$ cat config.mk
export PLATFORM = asap7
export DESIGN_NAME = cb_segmenter
export DESIGN_NICKNAME = d
export VERILOG_FILES = /design/src/rtl/cbs_pkg.sv /design/src/rtl/byte_serializer.sv /design/src/rtl/cb_segmenter.sv
export SDC_FILE = /design/constraint.sdc
export NUM_CORES = 1
export LEC_CHECK = 0
export BUFFER_PORTS_ARGS = -buffer_cell BUFx4_ASAP7_75t_R
export CAP_MARGIN = 20
export CORE_MARGIN = 1
export CORE_UTILIZATION = 35
export CORNER = BC
export CTS_BUF_LIST = BUFx4_ASAP7_75t_R
export DETAILED_ROUTE_END_ITERATION = 12
export HOLD_SLACK_MARGIN = 2.0
export PLACE_DENSITY = 0.58
export SLEW_MARGIN = 20
export SYNTH_ARGS = -nofsm -noshare
export SYNTH_HDL_FRONTEND = slang
export SYNTH_HIERARCHICAL = 1
export SYNTH_MINIMUM_KEEP_SIZE = 0
export SYNTH_SLANG_ARGS = --single-unit
$ cat constraint.sdc
# times in ps, capacitances in fF
create_clock -name clock -period 390 [get_ports clock]
set_input_delay 117 -clock clock [delete_from_list [all_inputs] [get_ports clock]]
set_output_delay 117 -clock clock [all_outputs]
set_load 5 [all_outputs]
$ cat src/rtl/cbs_pkg.sv
// cbs_pkg: shared constants, state encoding and block sizing for cb_segmenter
package cbs_pkg;
  localparam int K_SMALL = 1056;
  localparam int K_LARGE = 6144;
  localparam int ADDR_W = 13;
  typedef enum logic [1:0] {
    IDLE    = 2'd0,
    FILL    = 2'd1,
    DATA    = 2'd2,
    PRESENT = 2'd3
  } cbs_state_e;
  function automatic logic [ADDR_W:0] cb_sizing(input logic [15:0] r, input int ks, input int kl);
    logic [15:0] k, t;
    k = r > 16'(ks) ? 16'(kl) : 16'(ks);
    t = r < k ? r : k;
    return {r > 16'(ks), ADDR_W'(k - t)};
  endfunction
endpackage

$ cat src/rtl/byte_serializer.sv
// byte_serializer: loads one byte and emits it MSB first, one bit per cycle, requesting the next byte on its last bit
module byte_serializer (
  input  logic       clock,
  input  logic       aclr,
  input  logic       active,
  input  logic       more,
  input  logic [7:0] in_byte,
  input  logic       in_valid,
  output logic       in_ready,
  output logic       bit_valid,
  output logic       bit_out
);
  logic [7:0] sh;
  logic [3:0] cnt;
  logic last;
  assign last = cnt == 4'd1;
  assign bit_valid = cnt != 4'd0;
  assign bit_out = sh[7];
  assign in_ready = active && (cnt == 4'd0 || (last && more));
  always_ff @(posedge clock or posedge aclr)
    if (aclr) begin
      sh <= '0;
      cnt <= '0;
    end else if (in_valid && in_ready) begin
      sh <= in_byte;
      cnt <= 4'd8;
    end else if (bit_valid) begin
      sh <= {sh[6:0], 1'b0};
      cnt <= cnt - 4'd1;
    end
endmodule

$ cat src/rtl/cb_segmenter.sv
// cb_segmenter: splits a transport block byte stream into filler-padded 1056/6144-bit code blocks in a double-banked bit buffer
module cb_segmenter #(
  parameter int K_SMALL = cbs_pkg::K_SMALL,
  parameter int K_LARGE = cbs_pkg::K_LARGE,
  parameter int ADDR_W = cbs_pkg::ADDR_W
) (
  input  logic              clock,
  input  logic              aclr,
  input  logic              tb_start,
  input  logic [15:0]       tb_len,
  input  logic [7:0]        in_byte,
  input  logic              in_valid,
  output logic              in_ready,
  output logic              wr_en,
  output logic [ADDR_W-1:0] wr_addr,
  output logic              wr_bit,
  output logic              wr_bank,
  output logic              cbs_ready,
  input  logic              enc_ready,
  output logic              cb_size,
  output logic [ADDR_W-1:0] cb_filler,
  output logic              cb_bank,
  output logic              busy
);
  import cbs_pkg::*;
  cbs_state_e state, nstate;
  logic [15:0] r_q, sz_src, k_full;
  logic [cbs_pkg::ADDR_W:0] sz;
  logic [ADDR_W-1:0] fill_q, addr_q, k_last, sz_f;
  logic ksel_q, bank_q, sz_k, bit_valid, bit_out, blk_end, load, hs;
  assign sz_src = state == IDLE ? tb_len : r_q;
  assign sz = cb_sizing(sz_src, K_SMALL, K_LARGE);
  assign sz_k = sz[cbs_pkg::ADDR_W];
  assign sz_f = sz[ADDR_W-1:0];
  assign k_full = ksel_q ? 16'(K_LARGE) : 16'(K_SMALL);
  assign k_last = ADDR_W'(k_full - 16'd1);
  assign hs = state == PRESENT && enc_ready;
  assign load = (state == IDLE && tb_start && tb_len != '0) || (hs && r_q != '0);
  assign blk_end = state == DATA && bit_valid && addr_q == k_last;
  byte_serializer u_ser (
    .clock    (clock),
    .aclr     (aclr),
    .active   (state == DATA),
    .more     (addr_q != k_last),
    .in_byte  (in_byte),
    .in_valid (in_valid),
    .in_ready (in_ready),
    .bit_valid(bit_valid),
    .bit_out  (bit_out)
  );
  always_comb begin
    nstate = load ? (sz_f != '0 ? FILL : DATA) :
             hs ? IDLE :
             (state == FILL && addr_q == fill_q - ADDR_W'(1)) ? DATA :
             blk_end ? PRESENT : state;
    wr_en = state == FILL || (state == DATA && bit_valid);
    wr_bit = state == DATA && bit_valid && bit_out;
  end
  always_ff @(posedge clock or posedge aclr)
    if (aclr) begin
      state <= IDLE;
      r_q <= '0;
      ksel_q <= 1'b0;
      fill_q <= '0;
      addr_q <= '0;
      bank_q <= 1'b0;
    end else begin
      state <= nstate;
      r_q <= load ? sz_src : blk_end ? r_q - (k_full - 16'(fill_q)) : r_q;
      ksel_q <= load ? sz_k : ksel_q;
      fill_q <= load ? sz_f : fill_q;
      addr_q <= blk_end ? '0 : wr_en ? addr_q + ADDR_W'(1) : addr_q;
      bank_q <= bank_q ^ hs;
    end
  assign wr_addr = addr_q;
  assign wr_bank = bank_q;
  assign cbs_ready = state == PRESENT;
  assign cb_size = cbs_ready & ksel_q;
  assign cb_filler = cbs_ready ? fill_q : '0;
  assign cb_bank = cbs_ready & bank_q;
  assign busy = state != IDLE;
endmodule

==> results, run 1 <==
- The run finished, with violations left.
- The final reports fail on setup timing.
- The net switching component of the power is 0.00137 W.
- The endpoint arrival time on the critical path is 422 ps.
- The layout cell share with drive strength beyond 1 is 38.5%.
- The clock drives 58 sinks.
- Measured in cells, the most critical reg-to-reg path has a length of 17.
- The number of global-route vias before repair is 5,929.
- Measured on the finished design, the core utilization comes to 42.1%.
- The share of total power dissipated in sequential elements is 15.8%.
- The combined flip-flop and latch cell area is 22.0 um2.
- The cell type with the highest aggregate area in the netlist is DFFASRHQNx1_ASAP7_75t_R.
- The number of cells on the worst hold path is 1.
- The number of clock buffers added by TritonCTS is 9.
- The worst reg-to-reg setup slack is -0.03 ps.
- The largest vdd supply drop is 7760 uV.
- The first detailed-routing pass took 4 iterations.
- By area the synthesized netlist is led by DFFASRHQNx1_ASAP7_75t_R 27%, XNOR2x2_ASAP7_75t_R 8.4%, AO21x1_ASAP7_75t_R 5.8%, AND2x2_ASAP7_75t_R 5.0%, AND3x1_ASAP7_75t_R 4.4%.
- In this run the vertical extent of the chip is 17.2 um.
- The number of antenna cells inserted is 0.
- After technology mapping, the gate count stands at 633.
- The aggregate global-route resource usage is 8.10%.
- The final worst setup slack is -0.0334 ps.
- The worst flop-to-flop path startpoint is fill_q[0].
- The number of pins exceeding their max-slew limit in the final report was 0.
- The clock network is responsible for 5.1% of the overall power.
- The startpoint of the worst hold path is u_ser/cnt[3].
- The initial cell density of the core is 35.9%.
- The largest fanout on the critical path is 3.
- Power spread over the standard cell area amounts to 32,000 nW/um2.
- The register clock-pin slew on the reported worst setup and hold paths is 15 ps.
- Setup repair after global routing could not meet its margin everywhere.
- The worst setup path is launched from a register.
- The number of storage elements in the synthesis netlist is 58.
- The total overflow left after global routing is 0.
- For the worst setup path, the data required time is 422 ps.
- The DRC violation total after the first TritonRoute iteration is 142.
- The sum of net half-perimeters after detailed placement is 1550 um.
- The vias after detailed routing is 6,366.
- The first global-routing pass estimated 3080 um of wire.
- The number of fill cells in the layout is 1,130.
- Entering global routing, the biggest net connects 33 pins.
- The via count normalized by instance count is 7.19.
- The synthesized area divided by synthesized cell count is 0.127 um2.
- Hold is met by 44.2 ps.
- The portion of the post-synthesis area used by sequential elements is 27.3%.
- At the later pin of the worst-skew pair, clock insertion delay measures 48 ps.
- In this run the number of H-tree levels came out at 3.
- In this run the static leakage power is 55.7 nW.
- Dividing the detail-routed wire length by the instance count gives 2.25 um.
- The critical path start-end classification is register to register.
- The endpoint of the worst register-to-register path is r_q[14].
- The worst setup path is captured at a register.
- Counting along the longest clock path gives a buffer depth of 2.
- The internal portion of the total power is 0.00165 W.
- The final worst clock skew is 3.64 ps.
- The share of the clock period used by the worst path after layout is 100%.
- Summed over its instances, the top area cell type makes up 27.3% of the synthesized netlist area.
- The remaining antenna violation count after routing is 0.
- The worst slew slack as a fraction of its limit is 69.3%.
- The worst hold path terminates at u_ser/cnt[3].
- From left edge to right edge, the die measures 17.2 um.
- The length of routed wiring on M2 is 754 um.
- In this run the count of I/O pins placed on the die edge is 63.
- After synthesis the cells add up to 80.6 um2.
- The M3 wire length is 1020 um.
- The library cell used as clock root buffer is BUFx4_ASAP7_75t_R.
- The worst hold path belongs to the class register to register.
- The area of the die is 295 um2.
- The floorplan step defined a core boundary enclosing 225 um2.
- The maximum frequency from static timing analysis is 2.56 GHz.
- The detailed-routed wire length on M4 is 161 um.
- The total number of nets in the final design is 804.
- The area overhead of the layout relative to synthesis is 17.3%.
- The CTS tree is built.
- The post-synthesis cell type count is 48.
- In this run the core area contains 55 standard-cell rows.
- The total of max-cap violations is 0.
- For the pin with the worst max-slew slack, the measured transition is 98.4 ps.
- In this run, post-CTS hold repair placed 0 buffers.
- The routed design could run at a clock period as short as 390 ps.
- The count of endpoints failing hold in the final timing report is 0.
- The final wirelength is 1990 um.
- Port buffering added 62 buffers.
- For this run, design rule violations remaining after detail routing come to 0.
- At the end of routability-driven placement, the weighted congestion stood at 0.584.
- The number of warnings printed during yosys synthesis is 33.
- In the final layout, the multi-input gates occupy 51.6 um2.
- Setup violations remaining at the end of the flow were counted as 1.
- The net switching share of the total power is 45.4%.
- The combinational share of power is 79.2%.
==> kinds of logic after synthesis <==
family	Yosys count	synth area share, %
AO/OA/AOI/OAI	155	23.3
buffers and inverters	115	8.73
AND/OR/NAND/NOR	238	27.7
other	2	0.108
XOR/XNOR	54	10.8
flip-flops	58	27.3
adder cells (fa/ha/maj)	11	2.17
==> registers in the layout (all words and copies together), names as in the netlist <==
name / flops
r_q: 16
fill_q: 13
wr_addr: 13
u_ser/sh: 8
u_ser/cnt: 4
state: 2
ksel_q: 1
wr_bank: 1
==> power groups by stage <==
stage / combinational, W / clock (W) / sequential (W)
final: 0.00240 / 0.000153 / 0.000477
after global routing: 0.00248 / 0.000163 / 0.000485
after CTS: 0.00234 / 0.000157 / 0.000476
after global placement: 0.00229 / 0 / 0.000480
after detailed placement: 0.00230 / 0 / 0.000480
after floorplan: 0.00206 / 0 / 0.000427
==> layer usage <==
layer / part of all wire, % / up-vias / track usage (%)
M7: 0 / - / 0
M1: - / 2389 / -
M4: 8.1 / 56 / 1.95
M3: 51 / 363 / 17.0
M2: 38 / 3558 / 18.3
M6: 0 / 0 / 0
M5: 2.7 / 0 / 1.93
==> worst max-delay path: stages, from the launching register on <==
cell and delay [ps]:
DFFASRHQNx1_ASAP7_75t_R 51, BUFx3_ASAP7_75t_R 20, AND2x4_ASAP7_75t_R 14, XNOR2x2_ASAP7_75t_R 23, FAx1_ASAP7_75t_R 18, INVx2_ASAP7_75t_R 11, FAx1_ASAP7_75t_R 17, INVx1_ASAP7_75t_R 16
NAND2x1_ASAP7_75t_R 7, AO221x1_ASAP7_75t_R 23, AND2x2_ASAP7_75t_R 18, AO221x1_ASAP7_75t_R 25, AOI221x1_ASAP7_75t_R 22, AO211x2_ASAP7_75t_R 27, AND5x1_ASAP7_75t_R 28, AO211x2_ASAP7_75t_R 20
XNOR2x1_ASAP7_75t_R 15, AO222x2_ASAP7_75t_R 20
==> cell type report <==
| type | instances | share of cell area, % |
|---|---|---|
| sequential | 58 | 23.2 |
| multi-input combinational | 458 | 54.6 |
| tie | 58 | 2.68 |
| inverter | 77 | 3.59 |
| clock inverter | 5 | 0.324 |
| timing repair buffer | 109 | 11.1 |
| clock buffer | 10 | 1.08 |
| tap | 110 | 3.39 |
==> cells in the mapped netlist (all sizes together) <==
master	instances
AND2	46
AND3	42
AND4	15
AND5	6
AO21	53
AO211	4
AO22	8
AO221	8
AO222	5
AO31	3
AO32	6
AOI21	10
AOI211	5
AOI221	5
BUF	38
DFFASRHQN	58
FA	4
INV	77
MAJ	7
NAND2	32
NAND3	2
NOR2	35
NOR3	2
OA21	16
OA211	10
OA22	2
OA31	1
OAI21	15
OAI22	4
OR2	16
OR3	33
OR4	8
OR5	1
TIEHI	2
XNOR2	44
XOR2	10
==> worst max path at each step <==
stage | slack [ps] | to | start | depth (start not counted)
4_1_cts | -3 | r_q[14] | fill_q[0] | 17
6_report | -0.03 | r_q[14] | fill_q[0] | 17
5_1_grt | -11 | r_q[14] | fill_q[0] | 17
2_1_floorplan | -4 | r_q[14] | fill_q[0] | 18
3_3_place_gp | -4 | r_q[14] | fill_q[0] | 17
3_5_place_dp | -7 | r_q[14] | fill_q[0] | 17
==> layout by cell type, fill, tap and decap left out, types with 34 or more instances in the layout <==
cell                      n
AND3x1_ASAP7_75t_R       41
TIEHIx1_ASAP7_75t_R      58
INVx1_ASAP7_75t_R        75
XNOR2x2_ASAP7_75t_R      42
NOR2x1_ASAP7_75t_R       34
AND2x2_ASAP7_75t_R       44
AO21x1_ASAP7_75t_R       53
DFFASRHQNx1_ASAP7_75t_R  58
BUFx3_ASAP7_75t_R        46
BUFx4_ASAP7_75t_R        72
==> stage by stage <==
step           setup TNS (ps)  power [W]  setup slack (ps)  instances  area [um2]
2_1_floorplan           -4.37    0.00249             -4.37        689        83.2
3_3_place_gp            -4.03    0.00277             -4.03        856        91.9
3_5_place_dp            -7.48    0.00278             -7.48        856        91.9
4_1_cts                 -2.54    0.00297             -2.54        875        93.7
5_1_grt                 -21.0    0.00313             -11.4        885        94.6
6_report              -0.0334    0.00303           -0.0334        885        94.6
==> what timing repair did <==
item	CTS	global route
resized for setup	2	0
endpoints found under the setup margin	1	4
pin swaps	7	3
setup buffers	4	10
(Power assumes the default switching activity.)
==> inputs of run 2 (changes only) <==
Settings changed: SKIP_CTS_REPAIR_TIMING from default to 1.
==> run 2 against run 1 <==
The run still ends with setup timing unresolved. Clock power about the same. Count of clock-buffer cells in the layout unchanged. Die area unchanged. Hold slack got worse by 0.32 ps. Clock skew decreased by 0.056 ps. Final cell count decreased by 1.1%. Sequential share of layout area increased by 0.19 points. Routed wire length increased by 0.20%. Non-clock buffer count decreased by 10. Critical path depth unchanged. Core utilization decreased by 0.34 points. Global-route usage about the same. Largest cell class unchanged. Largest power group unchanged.
==> results, run 2 (synthesis results as in run 1) <==
- The area of the die came to 295 um2 (unchanged).
- The detailed-routed wire length on M4 is 158 um (-1.9%).
- The multi-input combinational cell area was 51.7 um2 (+0.23%).
- From synthesis to final layout, the design area changed by 16.4%.
- The first-pass detailed-route iteration total came to 4 (unchanged).
- The remaining antenna violation count after routing came to 0 (unchanged).
- The DRC violation total after the first TritonRoute iteration was 132 (-7.0%).
- The endpoint arrival time on the critical path came to 426 ps (+4 ps).
- The placeable core region is 225 um2 (unchanged).
- The number of antenna cells inserted is 0 (unchanged).
- The cell-internal power came to 0.00161 W (-2.2%).
- The number of global-route vias before repair was 5,890 (-0.66%).
- The total of max-cap violations is 0 (unchanged).
- The die extent in x is 17.2 um (unchanged).
- The pin count of the biggest net entering global routing is 33 (unchanged).
- The static leakage came to 55.1 nW (-1.0%).
- The final worst clock skew is 3.58 ps (-0.0557 ps).
- The largest fanout on the critical path is 3 (unchanged).
- The number of buffers on the longest clock path is 2 (unchanged).
- The layout cell share with drive strength beyond 1 is 37.8% (-0.67 points).
- The M3 wire length was 1020 um (unchanged).
- The maximum frequency from static timing analysis is 2.54 GHz (-0.81%).
- The worst path required time came to 423 ps (about the same).
- The number of sinks on the clock net is 58 (unchanged).
- The number of pins exceeding their max-slew limit in the final report came to 0 (unchanged).
- The path type of the worst min-delay path is register to register.
- The final non-filler cell area was 93.8 um2 (-0.80%).
- The via count normalized by instance count is 7.22 (+0.43%).
- The number of port buffers is 62 (unchanged).
- The aggregate global-route resource usage came to 8.09% (-0.012 points).
- The final core utilization is 41.8% (-0.34 points).
- The register containing the most flip-flops in the final layout is r_q.
- The flip-flop count of the largest register after layout is 16 (unchanged).
- The total power per unit cell area was 31,800 nW/um2 (-0.67%).
- The minimum period implied by the final worst setup slack is 393 ps (+3.20 ps).
- The final worst setup slack is -3.23 ps (-3.20 ps).
- The post-detailed-route DRC marker count is 0 (unchanged).
- The cell sitting at the root of the clock tree is a BUFx4_ASAP7_75t_R.
- The register clock-pin slew on the reported worst setup and hold paths is 16 ps (about the same).
- The worst setup path is of the register to register kind.
- The run finished, with violations left.
- The worst-skew pair later-pin latency was 47 ps (about the same).
- The net switching share of the total power is 45.8% (+0.40 points).
- The combined flip-flop and latch cell area is 22.0 um2 (unchanged).
- The share of the clock period used by the worst path after layout is 101% (+0.82 points).
- The register share of total power is 16.0% (+0.2 points).
- The worst slew slack as a fraction of its limit came to 69.2% (-0.099 points).
- The actual slew at the worst max-slew pin was 98.7 ps (+0.317 ps).
- The clock share of power is 5.1% (about the same).
- The first-pass GRT wire length is 3070 um (-0.23%).
- The commonest non-fill, non-tap cell in the layout is INVx1_ASAP7_75t_R.
- Setup repair after global routing could not meet its margin everywhere.
- STA classifies the critical path endpoint as a register.
- The final reports fail on setup timing.
- The vias after detailed routing came to 6,321 (-0.71%).
- The die height is 17.2 um (unchanged).
- The net switching component of the power is 0.00137 W (-0.59%).
- The worst reg-to-reg setup slack is -3 ps (-3 ps).
- The startpoint class of the critical path is a register.
- The final weighted congestion of routability-driven global placement was 0.584 (unchanged).
- The final wirelength is 1990 um (+0.20%).
- The cell area after placement is 91.9 um2 (unchanged).
- The final setup violation count is 1 (unchanged).
- The post-placement setup slack is -7.48 ps (unchanged).
- The routed length per placed instance is 2.28 um (+1.3%).
- The number of cell rows is 55 (unchanged).
- The largest vdd supply drop came to 7550 uV (-2.7%).
- The count of endpoints failing hold in the final timing report is 0 (unchanged).
- The number of fill cells in the layout came to 1,128 (-0.18%).
- The library cells used most frequently in the layout, excluding fill and tap cells, are 75 x INVx1_ASAP7_75t_R, 72 x BUFx4_ASAP7_75t_R, 58 x DFFASRHQNx1_ASAP7_75t_R, 58 x TIEHIx1_ASAP7_75t_R, 53 x AO21x1_ASAP7_75t_R.
- The number of I/O pins is 63 (unchanged).
- The total number of nets in the final design is 794 (-1.2%).
- The smallest hold slack was 43.9 ps (-0.321 ps).
- The initial cell density of the core is 35.9% (unchanged).
- The sum of net half-perimeters after detailed placement is 1550 um (unchanged).
- The length of routed wiring on M2 came to 761 um (+0.93%).
- The number of H-tree levels was 3 (unchanged).
- The aggregate negative setup slack came to -3.23 ps (-3.20 ps).
- The number of clock buffers inserted by TritonCTS is 9 (unchanged).
- The combinational share of power came to 78.9% (-0.3 points).
- The CTS tree is built.
- The global-route congestion overflow total came to 0 (unchanged).
-- run 2: cell count changes in the layout (fill, tap and decap cells not counted), sizes merged --
| cell | before | now |
|---|---|---|
| BUF | 119 | 109 |
-- run 2: worst paths after layout --
kind | cells past startpoint | endpoint | start
setup / recovery | 17 | r_q[14] | fill_q[0]
hold reg to reg | 1 | u_ser/sh[2] | u_ser/sh[2]
max in group asynchronous | 3 | fill_q[3] | aclr
hold / removal | 1 | u_ser/sh[2] | u_ser/sh[2]
setup reg to reg | 17 | r_q[14] | fill_q[0]
min in group asynchronous | 2 | u_ser/sh[1] | aclr
-- run 2: per-stage QoR --
| step | std cells | power [W] |
|---|---|---|
| floorplan | 689 | 0.00249 |
| global placement | 856 | 0.00277 |
| detailed placement | 856 | 0.00278 |
| CTS | 871 | 0.00295 |
| global route | 875 | 0.00309 |
| finish | 875 | 0.00298 |
-- run 2: per-layer routing --
metal  GRT usage (%)  part of all wire, %  vias to the layer above
M4              1.95                  7.9                       56
M3              16.9                   51                      367
M2              18.4                   38                     3528
M1                 -                    -                     2370
M7                 0                    0                        -
M5              1.93                  2.7                        0
M6                 0                    0                        0
-- run 2: critical path: stages (launching register included) --
cell                     delay, ps
DFFASRHQNx1_ASAP7_75t_R         51
BUFx3_ASAP7_75t_R               21
AND2x4_ASAP7_75t_R              15
XNOR2x2_ASAP7_75t_R             23
FAx1_ASAP7_75t_R                18
INVx2_ASAP7_75t_R               12
FAx1_ASAP7_75t_R                16
INVx1_ASAP7_75t_R               16
NAND2x1_ASAP7_75t_R              7
AO221x1_ASAP7_75t_R             23
AND2x2_ASAP7_75t_R              18
AO221x1_ASAP7_75t_R             25
AOI221x1_ASAP7_75t_R            22
AO211x2_ASAP7_75t_R             29
AND5x1_ASAP7_75t_R              28
AO211x2_ASAP7_75t_R             20
XNOR2x1_ASAP7_75t_R             15
AO222x2_ASAP7_75t_R             20
-- run 2: power by group through the flow --
stage                     logic [W]  registers (W)  clock network [W]
after floorplan             0.00206       0.000427                  0
after detailed placement    0.00230       0.000480                  0
after global routing        0.00244       0.000485           0.000163
final                       0.00235       0.000476           0.000153
after global placement      0.00229       0.000480                  0
after CTS                   0.00231       0.000476           0.000157
-- run 2: area by class of cell --
class                   count  area share, %
repair buffers             99           10.3
clock buffers              10           1.09
inverters                  77           3.62
tie cells                  58           2.70
flip-flops and latches     58           23.4
well taps                 110           3.42
multi-input cells         458           55.2
clock inverters             5          0.326
==> inputs of run 3 (changes only) <==
Settings changed: SYNTH_HIERARCHICAL 1 to default, SYNTH_MINIMUM_KEEP_SIZE 0 to default.
==> run 3 against run 2 <==
The flow still finishes with violations (setup timing). Maximum frequency is 4.1% lower. Count of clock-buffer cells in the layout stayed put. Critical path depth unchanged. Critical endpoint unchanged. Largest cell class unchanged.
==> results, run 3 <==
- The die extent in x was 16.9 um (-1.4%).
- The register containing the most flip-flops in the final layout is r_q.
- AO21x1_ASAP7_75t_R is the most common cell in the netlist.
- The number of warnings printed during yosys synthesis came to 1 (-97%).
- Traced cell by cell, the critical path runs through XOR2x2, FAx1, INVx1, FAx1, INVx1, FAx1, INVx1, NAND2x1, AO221x1, AO22x2, OR4x1, AND5x1, OR5x1, MAJx2, AND3x1, OA211x2, OR3x1.
- The maximum frequency from static timing analysis is 2.44 GHz (-4.1%).
- The final weighted congestion of routability-driven global placement is 0.555 (-4.8%).
- The area overhead of the layout relative to synthesis is 19.5%.
- The library cell used most frequently in the layout, excluding fill and tap cells, is BUFx4_ASAP7_75t_R.
- The synthesized area divided by synthesized cell count was 0.126 um2 (-0.73%).
- The number of buffers on the longest clock path came to 2 (unchanged).
- The actual slew at the worst max-slew pin came to 158 ps (+59.7 ps).
- The number of standard cells in the layout, taps in and fillers out is 878 (+0.34%).
- The sum of net half-perimeters after detailed placement was 1580 um (+1.7%).
- The number of antenna cells inserted is 0 (unchanged).
- The combined flip-flop and latch cell area is 22.0 um2 (unchanged).
- Setup repair after global routing could not meet its margin everywhere.
- The cell count after placement is 857 (+0.12%).
- The final wirelength was 2000 um (+0.45%).
- The async set-reset flop share out of synthesis is 100% (unchanged).
- The number of sinks on the clock net is 58 (unchanged).
- The largest incremental delay on the critical path is 53 ps (+2 ps).
- The final non-filler cell area is 93.2 um2 (-0.65%).
- The count of endpoints failing hold in the final timing report came to 0 (unchanged).
- The routed length per placed instance is 2.28 um (+0.11%).
- The number of clock buffers inserted by TritonCTS was 9 (unchanged).
- The post-synthesis cell type count is 40 (-17%).
- In this run the critical register-to-register path is launched from fill_q[0].
- The critical-path cell with the highest stage delay is DFFASRHQNx1_ASAP7_75t_R.
- The largest fanout on the critical path is 4 (+1).
- The number of pins exceeding their max-slew limit in the final report is 0 (unchanged).
- The area share of the largest cell type after synthesis was 28.2% (+0.91 points).
- The remaining antenna violation count after routing was 0 (unchanged).
- The worst path required time is 433 ps (+10 ps).
- The worst hold path belongs to the class register to register.
- The library cell used as clock root buffer is BUFx4_ASAP7_75t_R.
- The number of cell rows is 55 (unchanged).
- The first-pass GRT wire length is 3090 um (+0.55%).
- The layout cell share with drive strength beyond 1 is 36.8% (-0.93 points).
- The run finished, with violations left.
- The number of cells on the worst hold path is 1 (unchanged).
- The flip-flop count of the largest register after layout was 16 (unchanged).
- The checks that failed: setup timing.
- The initial cell density of the core is 35.3% (-0.66 points).
- STA classifies the critical path startpoint as a register.
- By area the synthesized netlist is led by DFFASRHQNx1_ASAP7_75t_R 28%, XNOR2x2_ASAP7_75t_R 8.0%, AO21x1_ASAP7_75t_R 7.4%, AND3x1_ASAP7_75t_R 5.3%, AND2x2_ASAP7_75t_R 4.9%.
- The endpoint arrival time on the critical path is 453 ps (+27 ps).
- The minimum period implied by the final worst setup slack is 410 ps (+16.7 ps).
- The synthesized design spends more area on one cell type than any other, namely DFFASRHQNx1_ASAP7_75t_R.
- The number of I/O pins was 63 (unchanged).
- The category of the worst setup path capture point is a register.
- The DRC violation total after the first TritonRoute iteration came to 198 (+50%).
- The worst slew slack as a fraction of its limit came to 50.5% (-19 points).
- The final worst clock skew was 2.92 ps (-0.662 ps).
- The post-detailed-route DRC marker count came to 0 (unchanged).
- The vias after detailed routing came to 6,416 (+1.5%).
- The startpoint of the worst hold path is u_ser.cnt[2].
- The number of storage elements in the synthesis netlist was 58 (unchanged).
- Sorting the synthesized cells by how often they occur yields 66 x AO21x1_ASAP7_75t_R, 65 x INVx1_ASAP7_75t_R, 58 x DFFASRHQNx1_ASAP7_75t_R.
- The portion of the post-synthesis area used by sequential elements is 28.2% (+0.91 points).
- The number of fill cells in the layout is 1,170 (+3.7%).
- The via count normalized by instance count is 7.31 (+1.2%).
- The worst reg-to-reg path cell count is 17 (unchanged).
- The share of the clock period used by the worst path after layout was 105% (+4.3 points).
- The die height is 16.9 um (-1.4%).
- The number of H-tree levels was 3 (unchanged).
- The total of max-cap violations is 0 (unchanged).
- The global-route congestion overflow total was 0 (unchanged).
- The top cell types in the final layout, fill and taps aside, are 72 x BUFx4_ASAP7_75t_R, 66 x AO21x1_ASAP7_75t_R, 64 x INVx1_ASAP7_75t_R, 58 x DFFASRHQNx1_ASAP7_75t_R, 58 x TIEHIx1_ASAP7_75t_R.
- The placeable core region came to 221 um2 (-1.4%).
- The number of port buffers is 62 (unchanged).
- TritonCTS built the clock tree.
- The netlist area before placement is 78.0 um2 (-3.2%).
- Among all flip-flop cells after synthesis, the most frequent one is DFFASRHQNx1_ASAP7_75t_R.
- The final worst setup slack was -19.9 ps (-16.7 ps).
- The area of the die came to 287 um2 (-2.9%).
- The path with the worst hold slack has its endpoint at u_ser.cnt[2].
- The endpoint identified for the worst register-to-register timing path is r_q[14].
- The final setup violation count was 5 (+4).
- The cell area after placement is 91.3 um2 (-0.62%).
- The gate count of the mapped netlist is 617 (-2.5%).
- The worst reg-to-reg setup slack is -20 ps (-17 ps).
- The critical path start-end classification is register to register.
- The register clock-pin slew on the reported worst setup and hold paths is 17 ps (about the same).
- The number of global-route vias before repair is 5,920 (+0.51%).
- The first-pass detailed-route iteration total is 4 (unchanged).
- The total number of nets in the final design is 796 (+0.25%).
- The pin count of the biggest net entering global routing came to 59 (+79%).
- The aggregate global-route resource usage is 8.55% (+0.46 points).
- The multi-input combinational cell area was 50.3 um2 (-2.7%).
- The worst-skew pair later-pin latency came to 47 ps (about the same).
-- run 3: changes by cell type after synthesis, sizes merged, moves of 5 or more --
cell and change:
INV -10, OA211 +5, OR2 -10, AO21 +15
AOI221 -5, NOR2 -8, OR3 -8, AND3 +5
AOI21 +5
-- run 3: critical path, delay by kind of cell, from the launching register on --
family                     cells  cell delay, ps
and+or+nand+nor                6             124
adders and majority gates      4              76
AOI/OAI and AO/OA              3              74
DFF                            1              53
buffers and inverters          3              44
xor gates and xnor gates       1              32
-- run 3: how the worst max path moves through the flow --
stage / startpoint / to / slack (ps) / depth (start not counted)
5_1_grt: fill_q[0] / r_q[14] / -33 / 17
6_report: fill_q[0] / r_q[14] / -20 / 17
4_1_cts: fill_q[0] / r_q[14] / -21 / 17
2_1_floorplan: fill_q[1] / r_q[14] / -24 / 18
3_3_place_gp: fill_q[0] / r_q[14] / -13 / 17
3_5_place_dp: fill_q[0] / r_q[14] / -18 / 17
-- run 3: layer usage --
layer  wire length [um]  share of wire (%)  track usage [%]  vias to the layer above
M1                    -                  -                -                     2391
M2                  742                 37             19.2                     3603
M3                 1040                 52             18.1                      365
M5                   52                2.6             1.95                        0
M7                    0                  0                0                        -
M6                    0                  0                0                        0
M4                  163                8.1             2.19                       57
-- run 3: cells by family (layout without fill, tap and decap cells) --
logic type	count (synthesis)	after routing	share of synthesized area (%)
buf+inv	101	195	7.36
flops	58	58	28.2
other cells	1	58	0.0561
simple gates	219	219	26.0
fa+ha+maj	10	10	2.06
compound gates	178	178	26.0
xor+xnor	50	50	10.3
-- run 3: cell type report --
type,count,area share (%)
Tie cell,58,2.72
Tap cell,110,3.44
Inverter,67,3.24
Clock inverter,6,0.422
Timing Repair Buffer,112,11.5
Clock buffer,10,1.09
Multi-Input combinational cell,457,54.0
Sequential cell,58,23.6
-- run 3: metrics by stage --
step	setup TNS (ps)	utilization, %	hold WS, ps	setup WS, ps
floorplan	-23.9	-	49.5	-23.9
global placement	-34.5	41.3	48.0	-13.4
detailed placement	-48.5	41.3	48.7	-17.7
CTS	-70.0	41.9	49.0	-21.4
global route	-127	42.1	50.0	-32.7
finish	-60.8	42.1	49.3	-19.9
Power of run 3 is not shown: default switching activity piles up to over one toggle a cycle in this logic, so the estimate is an artifact.
